**src/rtl/uart_tx_arbiter.sv**
```systemverilog
// Round-robin arbiter sharing one UART transmitter between NUM_REQ byte sources.
// Captures the winner's word, drives tx_rqst/tx_data, tracks tx_busy, then waits an optional gap.
module uart_tx_arbiter #(
  parameter int unsigned NUM_REQ       = 4,
  parameter int unsigned WORD_LENGTH   = 8,
  parameter int unsigned START_TIMEOUT = 16,
  parameter int unsigned GAP_CYCLES    = 0
) (
  input  logic                               clk,
  input  logic                               rstb,
  input  logic [NUM_REQ-1:0]                 req,
  input  logic [NUM_REQ*WORD_LENGTH-1:0]     req_data,
  output logic [NUM_REQ-1:0]                 ack,
  output logic                               tx_rqst,
  output logic [WORD_LENGTH-1:0]             tx_data,
  input  logic                               tx_busy,
  output logic [$clog2(NUM_REQ)-1:0]         active_id,
  output logic                               arb_busy,
  output logic                               timeout_err
);

  localparam int unsigned ID_W     = $clog2(NUM_REQ);
  localparam int unsigned TMR_MAX  = (START_TIMEOUT > GAP_CYCLES) ? START_TIMEOUT : GAP_CYCLES;
  localparam int unsigned TMR_W    = $clog2(TMR_MAX + 1);
  localparam int unsigned TO_LAST  = START_TIMEOUT - 1;
  localparam int unsigned GAP_LAST = (GAP_CYCLES > 0) ? GAP_CYCLES - 1 : 0;

  typedef enum logic [1:0] {IDLE, ISSUE, WAIT_DONE, GAP} state_t;

  state_t                 state_q, state_d;
  logic [TMR_W-1:0]       timer_q, timer_d;
  logic [ID_W-1:0]        last_q, last_d;
  logic [NUM_REQ-1:0]     ack_d;
  logic                   tx_rqst_d;
  logic [WORD_LENGTH-1:0] tx_data_d;
  logic [ID_W-1:0]        active_id_d;
  logic                   timeout_err_d;

  logic                   grant_valid;
  logic [ID_W-1:0]        grant_id;
  logic [WORD_LENGTH-1:0] words [NUM_REQ];

  // Unpack the flat data bus into per-requester words
  always_comb begin
    for (int unsigned i = 0; i < NUM_REQ; i++) begin
      words[i] = req_data[i*WORD_LENGTH +: WORD_LENGTH];
    end
  end

  // Round-robin scan starting just after the last winner, with wrap
  always_comb begin
    int unsigned idx;
    idx         = 0;
    grant_valid = 1'b0;
    grant_id    = '0;
    for (int unsigned i = 1; i <= NUM_REQ; i++) begin
      idx = (32'(last_q) + i) % NUM_REQ;
      if (!grant_valid && req[ID_W'(idx)]) begin
        grant_valid = 1'b1;
        grant_id    = ID_W'(idx);
      end
    end
  end

  // State and output registers
  always_ff @(posedge clk or negedge rstb) begin
    if (!rstb) begin
      state_q     <= IDLE;
      timer_q     <= '0;
      last_q      <= ID_W'(NUM_REQ - 1);
      ack         <= '0;
      tx_rqst     <= 1'b0;
      tx_data     <= '0;
      active_id   <= '0;
      arb_busy    <= 1'b0;
      timeout_err <= 1'b0;
    end else begin
      state_q     <= state_d;
      timer_q     <= timer_d;
      last_q      <= last_d;
      ack         <= ack_d;
      tx_rqst     <= tx_rqst_d;
      tx_data     <= tx_data_d;
      active_id   <= active_id_d;
      arb_busy    <= (state_d != IDLE);
      timeout_err <= timeout_err_d;
    end
  end

  // Next-state logic
  always_comb begin
    state_d = state_q;
    case (state_q)
      IDLE: begin
        if (grant_valid) state_d = ISSUE;
      end
      ISSUE: begin
        if (tx_busy) state_d = WAIT_DONE;
        else if (timer_q == TMR_W'(TO_LAST)) state_d = IDLE;
      end
      WAIT_DONE: begin
        if (!tx_busy) state_d = (GAP_CYCLES > 0) ? GAP : IDLE;
      end
      GAP: begin
        if (timer_q == TMR_W'(GAP_LAST)) state_d = IDLE;
      end
      default: state_d = IDLE;
    endcase
  end

  // Next values of the registered outputs; timer restarts on every state change
  always_comb begin
    ack_d         = '0;
    tx_rqst_d     = 1'b0;
    tx_data_d     = tx_data;
    active_id_d   = active_id;
    last_d        = last_q;
    timeout_err_d = 1'b0;
    timer_d       = '0;
    if (state_d == state_q && (state_q == ISSUE || state_q == GAP)) begin
      timer_d = timer_q + TMR_W'(1);
    end
    case (state_q)
      IDLE: begin
        if (grant_valid) begin
          tx_data_d   = words[grant_id];
          active_id_d = grant_id;
          last_d      = grant_id;
          tx_rqst_d   = 1'b1;
          ack_d       = NUM_REQ'(1) << grant_id;
        end
      end
      ISSUE: begin
        tx_rqst_d     = (state_d == ISSUE);
        timeout_err_d = (state_d == IDLE);
      end
      default: ;
    endcase
  end

endmodule

```
**config.mk**
```make
export PLATFORM = asap7
export DESIGN_NAME = uart_tx_arbiter
export DESIGN_NICKNAME = d
export VERILOG_FILES = /design/src/rtl/uart_tx_arbiter.sv
export SDC_FILE = /design/constraint.sdc
export NUM_CORES = 1
export LEC_CHECK = 0
export BUFFER_PORTS_ARGS = -buffer_cell BUFx4_ASAP7_75t_R
export CORE_MARGIN = 1
export CORE_UTILIZATION = 47
export CORNER = BC
export DETAILED_ROUTE_END_ITERATION = 12
export PLACE_DENSITY_LB_ADDON = 0.08
export SLEW_MARGIN = 20
export SYNTH_ARGS = -nofsm -noshare
export SYNTH_HDL_FRONTEND = slang
export SYNTH_SLANG_ARGS = --single-unit
```
**constraint.sdc**
```tcl
# times in ps, capacitances in fF
create_clock -name clk -period 180 [get_ports clk]
set_clock_uncertainty 5 [all_clocks]
set_input_delay 9 -clock clk [delete_from_list [all_inputs] [get_ports clk]]
set_output_delay 9 -clock clk [all_outputs]
set_load 1 [all_outputs]
```
# After elaboration in Yosys (flattened, before gate mapping)

Index checks and enable logic that the tools add are counted.

Order comparisons: 5
Eq/ne operators: 6
Shifts and indexed selects: 1
Muxes and demuxes: 31
Bitwise logic cells: 1
Add/sub/neg operators: 5
Reduce and logical (&&, ||, !) cells: 13

Operators by type and width:

| operator                                                               | number |
|---|---|
| 2-bit two-way mux                                                      | 9 |
| 8-bit binary-select mux with 2-bit select                              | 1 |
| 8-bit two-way mux                                                      | 2 |
| 2-bit by 3-bit < comparator with 1-bit output (second input constant)  | 4 |
| 1-bit two-way mux                                                      | 10 |
| 1-bit binary-select mux with 2-bit select                              | 4 |
| 4-bit two-way mux                                                      | 2 |
| 2-bit case mux with 4 select lines                                     | 1 |
| 5-bit by 1-bit adder with 5-bit output (second input constant)         | 1 |
| 5-bit by 4-bit equality test with 1-bit output (second input constant) | 1 |
| 5-bit logical NOT                                                      | 1 |
| 5-bit two-way mux                                                      | 1 |
| 2-bit by 1-bit adder with 2-bit output (second input constant)         | 2 |
| 2-bit adder (second input constant)                                    | 2 |
| 2-bit by 1-bit equality test with 1-bit output (second input constant) | 2 |
| 2-bit equality test (second input constant)                            | 2 |
| 1-bit logical AND                                                      | 4 |
| 2-bit logical NOT                                                      | 2 |
| 1-bit by 2-bit << shifter with 4-bit output (first input constant)     | 1 |
| 3-bit greater-or-equal comparator (second input constant)              | 1 |
| 1-bit logical NOT                                                      | 3 |
| 2-bit NOT with 3-bit output                                            | 1 |
| 2-bit equality test                                                    | 1 |
| 1-bit case mux with 2 select lines                                     | 1 |
| 3 further kinds                                                        | 3 |

Register bits: 26
Output and inout bits: 17
Word-level logic and storage cells: 71
Input port bits: 39

# Longest topological paths before layout

Gate-level depths: netlist (run 1).

Depth after elaboration: 18
Mapped depth: 7
Depth with buffers taken out: 6

# Worst setup path after synthesis (run 1)

OpenSTA, ideal clock, no wires.

Path type: register to register
From: register last_q[0]
To: register tx_data[1]
Library setup time: 5.9 ps
Path buffers: 1
Required time: 169.1 ps
Period minus slack after synthesis: 186.5 ps
Cell stages (with the launch flop): 7
Path slack: -6.5 ps
Data arrival time: 175.5 ps
Path through: DFFASRHQNx1 AO21x1 OA222x2 OR2x2 BUFx6f AO221x1 OA211x2

Longest elaborated chain between the ends: 17
Elaborated cells on any way between the ends: 31
Those cells by class: 4 x add/sub; 19 x mux; 1 x bitwise; 7 x reduce/logical

Ends and longest elaborated chain:

| what                                                  | line | RTL |
|---|---|---|
| start, declared                                       | 32   | `logic [ID_W-1:0] last_q, last_d;` |
| start signal, assigned                                | 70   | `last_q <= ID_W'(NUM_REQ - 1);` |
| start signal, assigned                                | 80   | `last_q <= last_d;` |
| 2-bit by 1-bit adder with 2-bit output                | 57   | `idx = (32'(last_q) + i) % NUM_REQ;` |
| 1-bit binary-select mux with 2-bit select             | 58   | `if (!grant_valid && req[ID_W'(idx)]) begin` |
| 1-bit two-way mux (implied by the code)               | 58   |  |
| 1-bit two-way mux                                     | 58   |  |
| 1-bit logical NOT                                     | 58   |  |
| 1-bit logical AND                                     | 58   |  |
| 1-bit two-way mux                                     | 58   |  |
| 1-bit logical NOT                                     | 58   |  |
| 1-bit logical AND                                     | 58   |  |
| 1-bit two-way mux                                     | 58   |  |
| 1-bit logical NOT                                     | 58   |  |
| 1-bit logical AND                                     | 58   |  |
| 2-bit two-way mux                                     | 58   |  |
| 2-bit NOT with 3-bit output (implied by the code)     | 126  | `tx_data_d = words[grant_id];` |
| 8-bit binary-select mux with 2-bit select             | 126  |  |
| 8-bit two-way mux (implied by the code) (2 in series) | 126  |  |
| end signal, assigned                                  | 83   | `tx_data <= tx_data_d;` |
| end, declared                                         | 15   | `output logic [WORD_LENGTH-1:0] tx_data,` |

Several ways; a longest one is shown, not always the timed one. The select of a mux whose other input is x is not followed.
A chain may end at the register's enable or synchronous reset.

# Final worst setup path (run 1)

Same ends and word-level chain as after synthesis.

==> results.rst, run 1 <==
.. list-table::
   :header-rows: 1

   * - Metric
     - Value
   * - Reg2Reg Setup Slack
     - -12 ps
   * - Unique masters post-synth
     - 30
   * - Wire length of the first global-routing pass
     - 792 um
   * - Pin count of the biggest net entering global routing
     - 27
   * - Via Count
     - 1892
   * - Slew at the pin closest to its max-slew limit
     - 86.8 ps
   * - Final Setup Violations
     - 9
   * - Layout area overhead
     - 45.7%
   * - Maximum frequency from static timing analysis
     - 5210 MHz
   * - Number of design rule violations left after detail routing
     - 0
   * - Leakage
     - 17.5 nW
   * - DIE WIDTH
     - 8.91 um
   * - Delay of the slowest critical-path stage
     - 56 ps
   * - Number of inserted diodes
     - 0
   * - Sequential element share of the synthesized area
     - 43.9%
   * - Hold violation total from the final report
     - 0
   * - Run status
     - complete, but fails checks
   * - Failing checks
     - negative setup slack
   * - Tightest hold margin
     - 4.86 ps
   * - Final TNS setup
     - -78.8 ps
   * - Most used cell along the critical path
     - OA211x2_ASAP7_75t_R
   * - Detailed-routed wire length on M4
     - 50 um
   * - Area of the core region
     - 46.3 um^2
   * - Via count of the first global-routing pass
     - 1827
   * - Maximum fanout count along the critical path
     - 8
   * - Mapped Avg Cell Area
     - 0.144 um^2
   * - Largest vdd supply drop
     - 7770 uV
   * - Cell types with the largest area share after synthesis
     - DFFASRHQNx1_ASAP7_75t_R 44%, AO221x1_ASAP7_75t_R 8.4%, AND2x2_ASAP7_75t_R 7.4%
   * - Initial Utilization
     - 48.5%
   * - Final std cell area, no fill
     - 32.7 um^2
   * - ANT nets after route
     - 0
   * - GR Util All Layers
     - 7.83%
   * - Cts bufs inserted
     - 3
   * - Root buf cell
     - BUFx2_ASAP7_75t_R
   * - Yosys top cell area share
     - 43.9%
   * - Kind of start point of the critical path
     - register
   * - Detail-routed via count per cell
     - 6.06
   * - CTS tree
     - done
   * - Power density over the cells
     - 38500 nW/um^2
   * - Total of warnings raised by yosys
     - 1
   * - Wire length on M3
     - 241 um
   * - Family with the most delay on the worst path
     - compound AO/OA/AOI/OAI gates
   * - Final worst-path cycle share
     - 107%
   * - Total wire length after detailed routing
     - 493 um
   * - Number of levels in the clock H-tree
     - 1
   * - Stages on worst setup path
     - 6
   * - Final worst path period need
     - 192 ps
   * - Critical path endpoint category
     - register
   * - M2 wire length
     - 163 um
   * - Latest clock arrival within the worst-skew pair
     - 38 ps
   * - Post-synth design cell area
     - 22.5 um^2
   * - Post-DP HPWL
     - 387 um
   * - Chip height
     - 8.91 um
   * - Count of boundary I/O pins
     - 56
   * - Number of pins exceeding their max-slew limit in the final report
     - 0
   * - Net count of the finished layout
     - 302
   * - Buffers added on ports
     - 55
   * - Data arrival at the endpoint of the critical path
     - 212 ps
   * - Library cell contributing the largest single delay on the critical path
     - DFFASRHQNx1_ASAP7_75t_R
   * - Setup slack of the critical path after layout
     - -11.8 ps
   * - Iter 0 DRT Violations
     - 46
   * - Number of buffer and inverter stages on the critical path
     - 1
   * - Number of optimization iterations in the first detailed-route pass
     - 4
   * - Clock sinks
     - 26
   * - CP Class
     - reg -> reg
   * - Clock tree buffer depth
     - 2
   * - Worst Setup EP
     - tx_data[1]
   * - Layout cell share with drive strength beyond 1
     - 50.4%
   * - Reg2Reg Capture Point
     - tx_data[1]
   * - Gate Count Post-Synth
     - 156
   * - Required @ worst endpoint
     - 200 ps
   * - Post-Place Cell Area
     - 31.0 um^2
   * - Startpoint of the worst-slack reg-to-reg timing path
     - last_q[0]
   * - Critical path origin
     - last_q[0]
   * - Pwr Total
     - 1.26 mW
   * - Worst relative slew slack
     - 72.9%
   * - Cell row count
     - 25
   * - FF-to-FF path depth
     - 6
   * - MaxCap Viol Count
     - 0
   * - RSZ-0062 raised after global routing
     - yes
   * - Cell taking the most area after synthesis
     - DFFASRHQNx1_ASAP7_75t_R
   * - Total congestion overflow after global routing
     - 0
   * - Average detailed-routed wire length per instance
     - 1.58 um
   * - Routability Congestion
     - 0.495
   * - Flip-flop and latch count after synthesis
     - 26
   * - Tightest Hold Check Type
     - in -> reg
   * - Worst-path cell chain
     - NAND2x1, OA211x2, OAI21x1, BUFx3, AO221x1, OA211x2
   * - Die ar.
     - 79.5 um^2
   * - Clock-pin slew on the worst setup and hold paths
     - 33 ps
-- tightest hold or removal path, delay by kind of cell --
kind                   cells  cell delay (ps)
buffers and inverters      3               36
and+or+nand+nor            2               18
-- what timing repair did --
item	CTS	global route
gates cloned	2	0
pin swaps	2	1
hold buffers	4	4
setup buffers	3	2
hold endpoints to repair	28	4
resized for setup	4	3
endpoints found under the setup margin	8	12
-- registers in the layout, summed over array words and instances, names as in the netlist --
register / flops
tx_data: 8
timeout_err: 1
arb_busy: 1
active_id: 2
last_q: 2
tx_rqst: 1
timer_q: 5
ack: 4
state_q: 2
-- synthesized netlist by cell type --
master / instances
AND4x1_ASAP7_75t_R: 2
AOI221x1_ASAP7_75t_R: 1
OR4x2_ASAP7_75t_R: 1
OR3x2_ASAP7_75t_R: 1
OR2x2_ASAP7_75t_R: 3
NOR2x1_ASAP7_75t_R: 5
OA222x2_ASAP7_75t_R: 1
AND2x2_ASAP7_75t_R: 19
BUFx6f_ASAP7_75t_R: 6
AO221x1_ASAP7_75t_R: 13
OAI21x1_ASAP7_75t_R: 5
NAND2x2_ASAP7_75t_R: 1
NAND2x1_ASAP7_75t_R: 10
OA211x2_ASAP7_75t_R: 9
OA21x2_ASAP7_75t_R: 1
OR3x1_ASAP7_75t_R: 2
TIEHIx1_ASAP7_75t_R: 1
INVx1_ASAP7_75t_R: 27
BUFx2_ASAP7_75t_R: 1
AO22x1_ASAP7_75t_R: 3
DFFASRHQNx1_ASAP7_75t_R: 26
AO21x1_ASAP7_75t_R: 4
AND3x2_ASAP7_75t_R: 1
NAND3x2_ASAP7_75t_R: 1
AOI21x1_ASAP7_75t_R: 3
AND3x1_ASAP7_75t_R: 3
OR4x1_ASAP7_75t_R: 2
BUFx3_ASAP7_75t_R: 2
XNOR2x2_ASAP7_75t_R: 1
XOR2x2_ASAP7_75t_R: 1
-- routing by layer --
metal | global-route usage, % | part of all wire, %
M4 | 2.47 | 10
M5 | 3.41 | 7.5
M3 | 16.4 | 49
M6 | 0 | 0
M7 | 0 | 0
M2 | 15.9 | 33
-- how the worst min path moves through the flow --
| stage | from | end | slack, ps | depth (start not counted) |
|---|---|---|---|---|
| 4_1_cts | req_data[28] | tx_data[4] | 0.5 | 3 |
| 3_5_place_dp | rstb | timer_q[2] | 13 | 1 |
| 6_report | tx_busy | state_q[1] | 5 | 5 |
| 2_1_floorplan | rstb | last_q[0] | -22 | 0 |
| 3_3_place_gp | rstb | timer_q[1] | 13 | 1 |
| 5_1_grt | tx_busy | state_q[1] | 4 | 5 |
-- cell families after synthesis --
family | share of synthesized area [%]
simple gates | 21.5
compound gates | 22.7
other cells | 0.195
buf+inv | 10.3
flops | 43.9
xor+xnor | 1.43
-- layout by cell type, fill, tap and decap left out, types with 4 or more instances in the layout --
cell / n
NOR2x1_ASAP7_75t_R: 4
BUFx4_ASAP7_75t_R: 55
BUFx3_ASAP7_75t_R: 19
OA211x2_ASAP7_75t_R: 9
DFFASRHQNx1_ASAP7_75t_R: 26
OAI21x1_ASAP7_75t_R: 5
AND2x2_ASAP7_75t_R: 19
AO21x1_ASAP7_75t_R: 4
INVx1_ASAP7_75t_R: 26
BUFx2_ASAP7_75t_R: 11
NAND2x1_ASAP7_75t_R: 10
AO221x1_ASAP7_75t_R: 13
TIEHIx1_ASAP7_75t_R: 26
-- stage by stage --
| stage | cells | utilization, % | worst slack (ps) |
|---|---|---|---|
| floorplan | 181 | - | -4.24 |
| global placement | 293 | 66.9 | -3.65 |
| detailed placement | 293 | 66.9 | -5.06 |
| global route | 312 | 70.7 | -16.7 |
| CTS | 306 | 69.4 | -8.57 |
| finish | 312 | 70.7 | -11.8 |
-- where the power goes --
part | total [mW] | internal (mW) | leakage (nW) | switching (mW)
Sequential | 0.383 | 0.326 | 2.95 | 0.0574
Clock | 0.0949 | 0.0263 | 0.179 | 0.0685
Combinational | 0.781 | 0.447 | 14.4 | 0.335
Total | 1.26 | 0.799 | 17.5 | 0.461
-- area by class of cell --
class                      count  area (um^2)
clock inverter                 1       0.0729
multi-input combinational     94         10.5
timing repair buffer          85         8.30
sequential                    26         9.86
fill                         259         13.6
tap                           50         1.46
tie                           26         1.14
clock buffer                   3        0.219
inverter                      27         1.20
Note: power is estimated with default switching activity, not from simulation.
==> inputs of run 2 (changes only) <==
--- a/config.mk
+++ b/config.mk
@@ -11,6 +11,7 @@
 export CORNER = BC
 export DETAILED_ROUTE_END_ITERATION = 12
 export PLACE_DENSITY_LB_ADDON = 0.08
+export SETUP_SLACK_MARGIN = 30.0
 export SLEW_MARGIN = 20
 export SYNTH_ARGS = -nofsm -noshare
 export SYNTH_HDL_FRONTEND = slang
==> results.rst, run 2 (same netlist as run 1, synthesis figures left out) <==
.. list-table::
   :header-rows: 1

   * - Metric
     - Value
   * - Register containing the most flip-flops in the final layout
     - tx_data
   * - Filler cell count
     - 256 (-1.2%)
   * - Kind of start point of the critical path
     - register
   * - ANT nets after route
     - 0 (unchanged)
   * - CTS tree
     - done
   * - Placed cells
     - 292 (-0.34%)
   * - Worst relative slew slack
     - 73.1% (+0.24 points)
   * - Post-DP HPWL
     - 367 um (-5.3%)
   * - Die ar.
     - 79.5 um^2 (unchanged)
   * - Post-Place Cell Area
     - 31.0 um^2 (about the same)
   * - Fin cells
     - 316 (+1.3%)
   * - Number of levels in the clock H-tree
     - 1 (unchanged)
   * - Data arrival at the endpoint of the critical path
     - 216 ps (+4 ps)
   * - Clock sinks
     - 26 (unchanged)
   * - Failing checks
     - negative setup slack
   * - Routability Congestion
     - 0.516 (+4.3%)
   * - Total wire length after detailed routing
     - 479 um (-2.8%)
   * - MaxCap Viol Count
     - 0 (unchanged)
   * - Via Count
     - 1838 (-2.9%)
   * - Tightest hold margin
     - 2.35 ps (-2.52 ps)
   * - Number of design rule violations left after detail routing
     - 0 (unchanged)
   * - Number of pins exceeding their max-slew limit in the final report
     - 0 (unchanged)
   * - Cell row count
     - 25 (unchanged)
   * - Highest-count cells in the layout ignoring fill and taps
     - 55 x BUFx4_ASAP7_75t_R, 27 x INVx1_ASAP7_75t_R, 26 x DFFASRHQNx1_ASAP7_75t_R, 26 x TIEHIx1_ASAP7_75t_R, 25 x BUFx3_ASAP7_75t_R
   * - Total congestion overflow after global routing
     - 0 (unchanged)
   * - Cts bufs inserted
     - 3 (unchanged)
   * - Run status
     - complete, but fails checks
   * - Chip height
     - 8.91 um (unchanged)
   * - Final Setup Violations
     - 9 (unchanged)
   * - Clock tree buffer depth
     - 2 (unchanged)
   * - Final worst-path cycle share
     - 104% (-2.8 points)
   * - Via count of the first global-routing pass
     - 1810 (-0.93%)
   * - Number of optimization iterations in the first detailed-route pass
     - 4 (unchanged)
   * - Required @ worst endpoint
     - 209 ps (+9 ps)
   * - Clock-pin slew on the worst setup and hold paths
     - 31 ps (-2 ps)
   * - Final std cell area, no fill
     - 33.4 um^2 (+2.1%)
   * - Count of boundary I/O pins
     - 56 (unchanged)
   * - Iter 0 DRT Violations
     - 40 (-13%)
   * - Number of inserted diodes
     - 0 (unchanged)
   * - Detail-routed via count per cell
     - 5.82 (-4.1%)
   * - Hold violation total from the final report
     - 0 (unchanged)
   * - DIE WIDTH
     - 8.91 um (unchanged)
   * - Root buf cell
     - BUFx2_ASAP7_75t_R
   * - Area of the core region
     - 46.3 um^2 (unchanged)
   * - Latest clock arrival within the worst-skew pair
     - 37 ps (about the same)
   * - Number of cells on the worst hold path
     - 3 (-2)
   * - Largest registers
     - tx_data: 8 flops, timer_q: 5 flops, ack: 4 flops
   * - Maximum frequency from static timing analysis
     - 5350 MHz (+2.7%)
   * - Slew at the pin closest to its max-slew limit
     - 86.1 ps (-0.758 ps)
   * - Setup slack of the critical path after layout
     - -6.79 ps (+5.00 ps)
   * - FF-to-FF path depth
     - 5 (-1)
   * - Critical path endpoint category
     - register
   * - Most common cell after layout, fill and taps aside
     - BUFx4_ASAP7_75t_R
   * - GR Util All Layers
     - 7.63% (-0.20 points)
   * - Storage cell area
     - 9.86 um^2 (unchanged)
   * - Net count of the finished layout
     - 306 (+1.3%)
   * - Maximum fanout count along the critical path
     - 16 (+8)
   * - Power density over the cells
     - 39000 nW/um^2 (+1.4%)
   * - Buffers added on ports
     - 55 (unchanged)
   * - RSZ-0062 raised after global routing
     - yes
   * - Largest vdd supply drop
     - 8200 uV (+5.6%)
   * - Average detailed-routed wire length per instance
     - 1.52 um (-4.1%)
   * - Max reg flops
     - 8 (unchanged)
   * - Wire length of the first global-routing pass
     - 784 um (-1.0%)
   * - Tightest Hold Check Type
     - in -> reg
   * - Final worst path period need
     - 187 ps (-5.00 ps)
   * - Leakage
     - 18.7 nW (+7.2%)
   * - Area taken by multi-input logic gates
     - 10.4 um^2 (-0.69%)
   * - Initial Utilization
     - 48.5% (unchanged)
   * - Pin count of the biggest net entering global routing
     - 27 (unchanged)
   * - Layout area overhead
     - 48.7%
   * - Layout cell share with drive strength beyond 1
     - 51.1% (+0.75 points)
   * - CP Class
     - reg -> reg
[run 2: changes by cell type in the layout (fill, tap and decap cells not counted), sizes merged]
cell / before / now
INV: 28 / 27
BUF: 88 / 94
OR2: 4 / 3
[run 2: final cells by class]
cell class                      count  share of cell area, %
Clock buffer                        4                   1.18
Sequential cell                    26                   29.5
Tie cell                           26                   3.40
Tap cell                           50                   4.36
Inverter                           27                   3.53
Multi-Input combinational cell     93                   31.2
Timing Repair Buffer               90                   26.8
[run 2: repair_timing]
| action | CTS | global route |
|---|---|---|
| endpoints found under the hold margin | 28 | 0 |
| resized for setup | 3 | 1 |
| setup buffers | 12 | 4 |
| setup endpoints to repair | 25 | 23 |
| pin swaps | 7 | 9 |
| hold buffers | 4 | 0 |
[run 2: critical path, cell delays in order (launching register included)]
cell,delay [ps]
DFFASRHQNx1_ASAP7_75t_R,53
NAND2x1_ASAP7_75t_R,10
OA211x2_ASAP7_75t_R,30
OR2x2_ASAP7_75t_R,30
AO221x1_ASAP7_75t_R,27
OA211x2_ASAP7_75t_R,27
[run 2: final timing paths]
kind / start / to / slack, ps
max: last_q[0] / tx_data[0] / -7
min: req_data[25] / tx_data[1] / 2
max reg2reg: last_q[0] / tx_data[0] / -7
min reg2reg: active_id[1] / active_id[1] / 34
max in group asynchronous: rstb / last_q[1] / 124
min in group asynchronous: rstb / arb_busy / 2
[run 2: metal layers]
layer	GRT usage (%)	wire length, um	up-vias	part of all wire (%)
M6	0	0	0	0
M4	3.41	54	33	11
M3	15.7	241	122	50
M1	-	-	724	-
M7	0	0	-	0
M5	3.08	27	0	5.6
M2	15.1	155	959	32
[run 2: power breakdown]
part / leakage [nW] / switching, mW / internal, mW
Sequential: 2.95 / 0.0489 / 0.326
Combinational: 15.5 / 0.341 / 0.477
Clock: 0.283 / 0.0636 / 0.0479
Total: 18.7 / 0.453 / 0.851
[run 2: stage by stage]
step / TNS (ps) / power [mW] / setup slack [ps] / util, %
floorplan: -33.9 / 0.890 / -4.24 / -
global placement: -0.372 / 1.08 / -0.372 / 67.0
detailed placement: -26.3 / 1.09 / -3.75 / 67.0
CTS: -21.2 / 1.28 / -3.12 / 71.2
global route: -108 / 1.35 / -12.2 / 72.2
finish: -49.1 / 1.30 / -6.79 / 72.2
==> inputs of run 3 (changes only) <==
--- a/config.mk
+++ b/config.mk
@@ -5,6 +5,7 @@
 export SDC_FILE = /design/constraint.sdc
 export NUM_CORES = 1
 export LEC_CHECK = 0
+export ABC_AREA = 1
 export BUFFER_PORTS_ARGS = -buffer_cell BUFx4_ASAP7_75t_R
 export CORE_MARGIN = 1
 export CORE_UTILIZATION = 47
==> results.rst, run 3 <==
.. list-table::
   :header-rows: 1

   * - Metric
     - Value
   * - Critical path endpoint category
     - register
   * - GR Util All Layers
     - 8.59% (+0.96 points)
   * - Iter 0 DRT Violations
     - 29 (-28%)
   * - Largest registers
     - tx_data: 8 flops, timer_q: 5 flops, ack: 4 flops
   * - Layout area overhead
     - 57.2%
   * - Tightest Hold Check Type
     - in -> async
   * - Cell types with the largest area share after synthesis
     - DFFASRHQNx1_ASAP7_75t_R 32%, NAND2x1_ASAP7_75t_R 13%, NOR2x1_ASAP7_75t_R 9.9%
   * - Cell row count
     - 29 (+16%)
   * - Maximum fanout count along the critical path
     - 6 (-10)
   * - Reg2Reg Capture Point
     - tx_data[6]
   * - Clock sinks
     - 26 (unchanged)
   * - Highest-count cells in the layout ignoring fill and taps
     - 55 x BUFx4_ASAP7_75t_R, 45 x BUFx2_ASAP7_75t_R, 40 x BUFx3_ASAP7_75t_R
   * - Data arrival at the endpoint of the critical path
     - 268 ps (+52 ps)
   * - Filler cell count
     - 323 (+26%)
   * - Highest metal layer with signal wires
     - M5
   * - Stages on worst setup path
     - 14 (+9)
   * - Routability Congestion
     - 0.560 (+8.5%)
   * - Commonest cells post-synth
     - 45 x NAND2x1_ASAP7_75t_R, 40 x INVx1_ASAP7_75t_R, 35 x NOR2x1_ASAP7_75t_R, 26 x DFFASRHQNx1_ASAP7_75t_R, 25 x AOI21x1_ASAP7_75t_R
   * - Die ar.
     - 102 um^2 (+28%)
   * - Post-DP HPWL
     - 487 um (+33%)
   * - Final Setup Violations
     - 20 (+11)
   * - M2 wire length
     - 254 um (+64%)
   * - Power density over the cells
     - 56500 nW/um^2 (+45%)
   * - DIE WIDTH
     - 10.1 um (+13%)
   * - Number of levels in the clock H-tree
     - 1 (unchanged)
   * - Clock-pin slew on the worst setup and hold paths
     - 36 ps (+5 ps)
   * - FF-to-FF path depth
     - 14 (+9)
   * - Flip-flop and latch count after synthesis
     - 26 (unchanged)
   * - Initial Utilization
     - 48.9% (+0.34 points)
   * - Number of design rule violations left after detail routing
     - 0 (unchanged)
   * - Detailed-routed wire length on M4
     - 71 um (+31%)
   * - Most common cell in the synthesized netlist
     - NAND2x1_ASAP7_75t_R
   * - Final worst path period need
     - 248 ps (+60.8 ps)
   * - Post-synth design cell area
     - 30.8 um^2 (+37%)
   * - Worst Setup EP
     - tx_data[6]
   * - Hold violation total from the final report
     - 3 (+3)
   * - Delay of the slowest critical-path stage
     - 51 ps (-3 ps)
   * - Max reg flops
     - 8 (unchanged)
   * - Layout cell share with drive strength beyond 1
     - 48.2% (-2.9 points)
   * - Run status
     - complete, but fails checks
   * - Chip height
     - 10.1 um (+13%)
   * - Failing checks
     - negative hold slack, negative setup slack
   * - FFs w/ async S/R, synth
     - 100% (unchanged)
   * - Worst-path cell chain
     - BUFx6f, BUFx6f, NAND2x2, OAI21x1, NOR2x2, NAND2x2, NOR2x1, INVx1, NAND2x1, NOR2x2, BUFx6f, NOR2x2, AOI21x1, AOI21x1
   * - Area of the core region
     - 63.0 um^2 (+36%)
   * - Number of inserted diodes
     - 0 (unchanged)
   * - Sequential element share of the synthesized area
     - 32.0% (-12 points)
   * - Gate Count Post-Synth
     - 249 (+60%)
   * - Cell taking the most area after synthesis
     - DFFASRHQNx1_ASAP7_75t_R
   * - Family with the most delay on the worst path
     - simple AND/OR/NAND/NOR gates
   * - CTS tree
     - done
   * - Top flip-flop cell by instance count after synthesis
     - DFFASRHQNx1_ASAP7_75t_R
   * - Average detailed-routed wire length per instance
     - 1.41 um (-7.0%)
   * - Unique masters post-synth
     - 27 (-10%)
   * - Reg2Reg Setup Slack
     - -68 ps (-61 ps)
   * - Kind of start point of the critical path
     - register
   * - Tightest hold margin
     - -2.13 ps (-4.48 ps)
   * - Total wire length after detailed routing
     - 681 um (+42%)
   * - Setup slack of the critical path after layout
     - -67.6 ps (-60.8 ps)
   * - Root buf cell
     - BUFx2_ASAP7_75t_R
   * - Largest vdd supply drop
     - 20100 uV (+150%)
   * - Leakage
     - 29.4 nW (+57%)
   * - Wire length of the first global-routing pass
     - 1.14 mm (+45%)
   * - Total of warnings raised by yosys
     - 1 (unchanged)
   * - Net count of the finished layout
     - 465 (+52%)
   * - Total congestion overflow after global routing
     - 0 (unchanged)
   * - Final Util
     - 76.9% (+4.7 points)
   * - Number of optimization iterations in the first detailed-route pass
     - 3 (-1)
   * - RSZ-0062 raised after global routing
     - yes
   * - Final worst-path cycle share
     - 138% (+34 points)
   * - Mapped Avg Cell Area
     - 0.124 um^2 (-14%)
   * - Slew at the pin closest to its max-slew limit
     - 88.0 ps (+1.95 ps)
   * - Critical path origin
     - last_q[0]
   * - Buffers added on ports
     - 55 (unchanged)
   * - Wire length on M3
     - 340 um (+41%)
   * - Count of boundary I/O pins
     - 56 (unchanged)
   * - Yosys top cell area share
     - 32.0% (-12 points)
   * - Number of pins exceeding their max-slew limit in the final report
     - 0 (unchanged)
   * - Via count of the first global-routing pass
     - 2574 (+42%)
   * - Detail-routed via count per cell
     - 5.35 (-8.0%)
   * - Required @ worst endpoint
     - 200 ps (-9 ps)
   * - MaxCap Viol Count
     - 0 (unchanged)
   * - Worst Setup Slack post-DPL
     - -66.8 ps (-63.1 ps)
   * - Number of buffer and inverter stages on the critical path
     - 4 (+4)
   * - Register containing the most flip-flops in the final layout
     - tx_data
   * - Latest clock arrival within the worst-skew pair
     - 39 ps (+2 ps)
   * - Cts bufs inserted
     - 3 (unchanged)
   * - Worst relative slew slack
     - 72.5% (-0.61 points)
   * - ANT nets after route
     - 0 (unchanged)
   * - Maximum frequency from static timing analysis
     - 4040 MHz (-25%)
   * - Most common cell after layout, fill and taps aside
     - BUFx4_ASAP7_75t_R
   * - CP Class
     - reg -> reg
   * - Startpoint of the worst-slack reg-to-reg timing path
     - last_q[0]
   * - Library cell contributing the largest single delay on the critical path
     - DFFASRHQNx1_ASAP7_75t_R
   * - Pin count of the biggest net entering global routing
     - 27 (unchanged)
   * - Via Count
     - 2585 (+41%)
   * - Clock tree buffer depth
     - 2 (unchanged)
-- run 3: cell count changes in the layout (fill, tap and decap cells not counted), moves of 7 or more --
cell,delta
BUFx2_ASAP7_75t_R,+38
NOR2x1_ASAP7_75t_R,+30
AOI21x1_ASAP7_75t_R,+22
NAND2x1_ASAP7_75t_R,+21
NAND2x2_ASAP7_75t_R,+21
AND2x2_ASAP7_75t_R,-17
OAI21x1_ASAP7_75t_R,+16
BUFx3_ASAP7_75t_R,+15
AO221x1_ASAP7_75t_R,-13
BUFx6f_ASAP7_75t_R,+11
INVx1_ASAP7_75t_R,+11
OA211x2_ASAP7_75t_R,-9
AND2x4_ASAP7_75t_R,+7
-- run 3: worst min-delay path by stage --
| stage | from | depth (start not counted) | slack (ps) | endpoint |
|---|---|---|---|---|
| global route | rstb | 3 | 2 | tx_data[7] |
| global placement | rstb | 1 | 13 | tx_data[7] |
| finish | rstb | 3 | -2 | tx_data[7] |
| floorplan | rstb | 0 | -22 | last_q[0] |
| detailed placement | rstb | 1 | 13 | tx_data[7] |
| CTS | rstb | 3 | 1 | tx_data[7] |
-- run 3: cells by family after synthesis --
group / Yosys count / share of synthesized area, %
simple gates: 111 / 34.5
buf+inv: 53 / 11.9
xor+xnor: 2 / 1.09
compound gates: 56 / 20.4
flops: 26 / 32.0
other cells: 1 / 0.142
-- run 3: repair_timing --
action                     4_1_cts  5_1_grt
hold buffers                    41        0
hold endpoints to repair        37        0
setup endpoints to repair       23       25
setup buffers                   10        6
gates resized for setup         13       10
pin swaps                       16       14
cloned                           3        0
-- run 3: stage by stage --
stage	hold WS, ps	setup TNS, ps	cell area, um^2	total power [mW]	instances
2_1_floorplan	-21.8	-1136	32.5	1.93	274
3_3_place_gp	12.7	-1104	42.3	2.38	419
3_5_place_dp	13.4	-1135	42.3	2.40	419
4_1_cts	1.17	-1112	47.3	2.66	477
5_1_grt	1.53	-1344	48.4	2.84	483
6_report	-2.13	-1178	48.4	2.74	483
-- run 3: metal layers --
metal	vias up	GRT usage, %
M1	1082	-
M2	1355	19.5
M3	125	17.6
M4	23	3.08
M5	0	1.48
M6	0	0
M7	-	0
-- run 3: worst reg2reg max path, delay by kind of cell, from the launching register on --
| family | cells | stage delay (ps) |
|---|---|---|
| compound gates | 3 | 32 |
| buf+inv | 4 | 64 |
| flops | 1 | 51 |
| simple gates | 7 | 84 |
-- run 3: layout make-up --
| type | count | area [um^2] | area share, % |
|---|---|---|---|
| inverter | 45 | 2.25 | 4.64 |
| tie | 26 | 1.14 | 2.35 |
| multi-input combinational | 169 | 18.5 | 38.1 |
| clock inverter | 1 | 0.0729 | 0.151 |
| timing repair buffer | 154 | 14.7 | 30.3 |
| tap | 58 | 1.69 | 3.49 |
| clock buffer | 3 | 0.219 | 0.452 |
| timing repair inverter | 1 | 0.0875 | 0.181 |
| sequential | 26 | 9.86 | 20.4 |
-- run 3: report_power, final --
part           switching [mW]  internal (mW)
Sequential             0.0387          0.330
Combinational            1.22           1.05
Clock                  0.0703         0.0263
Total                    1.33           1.41
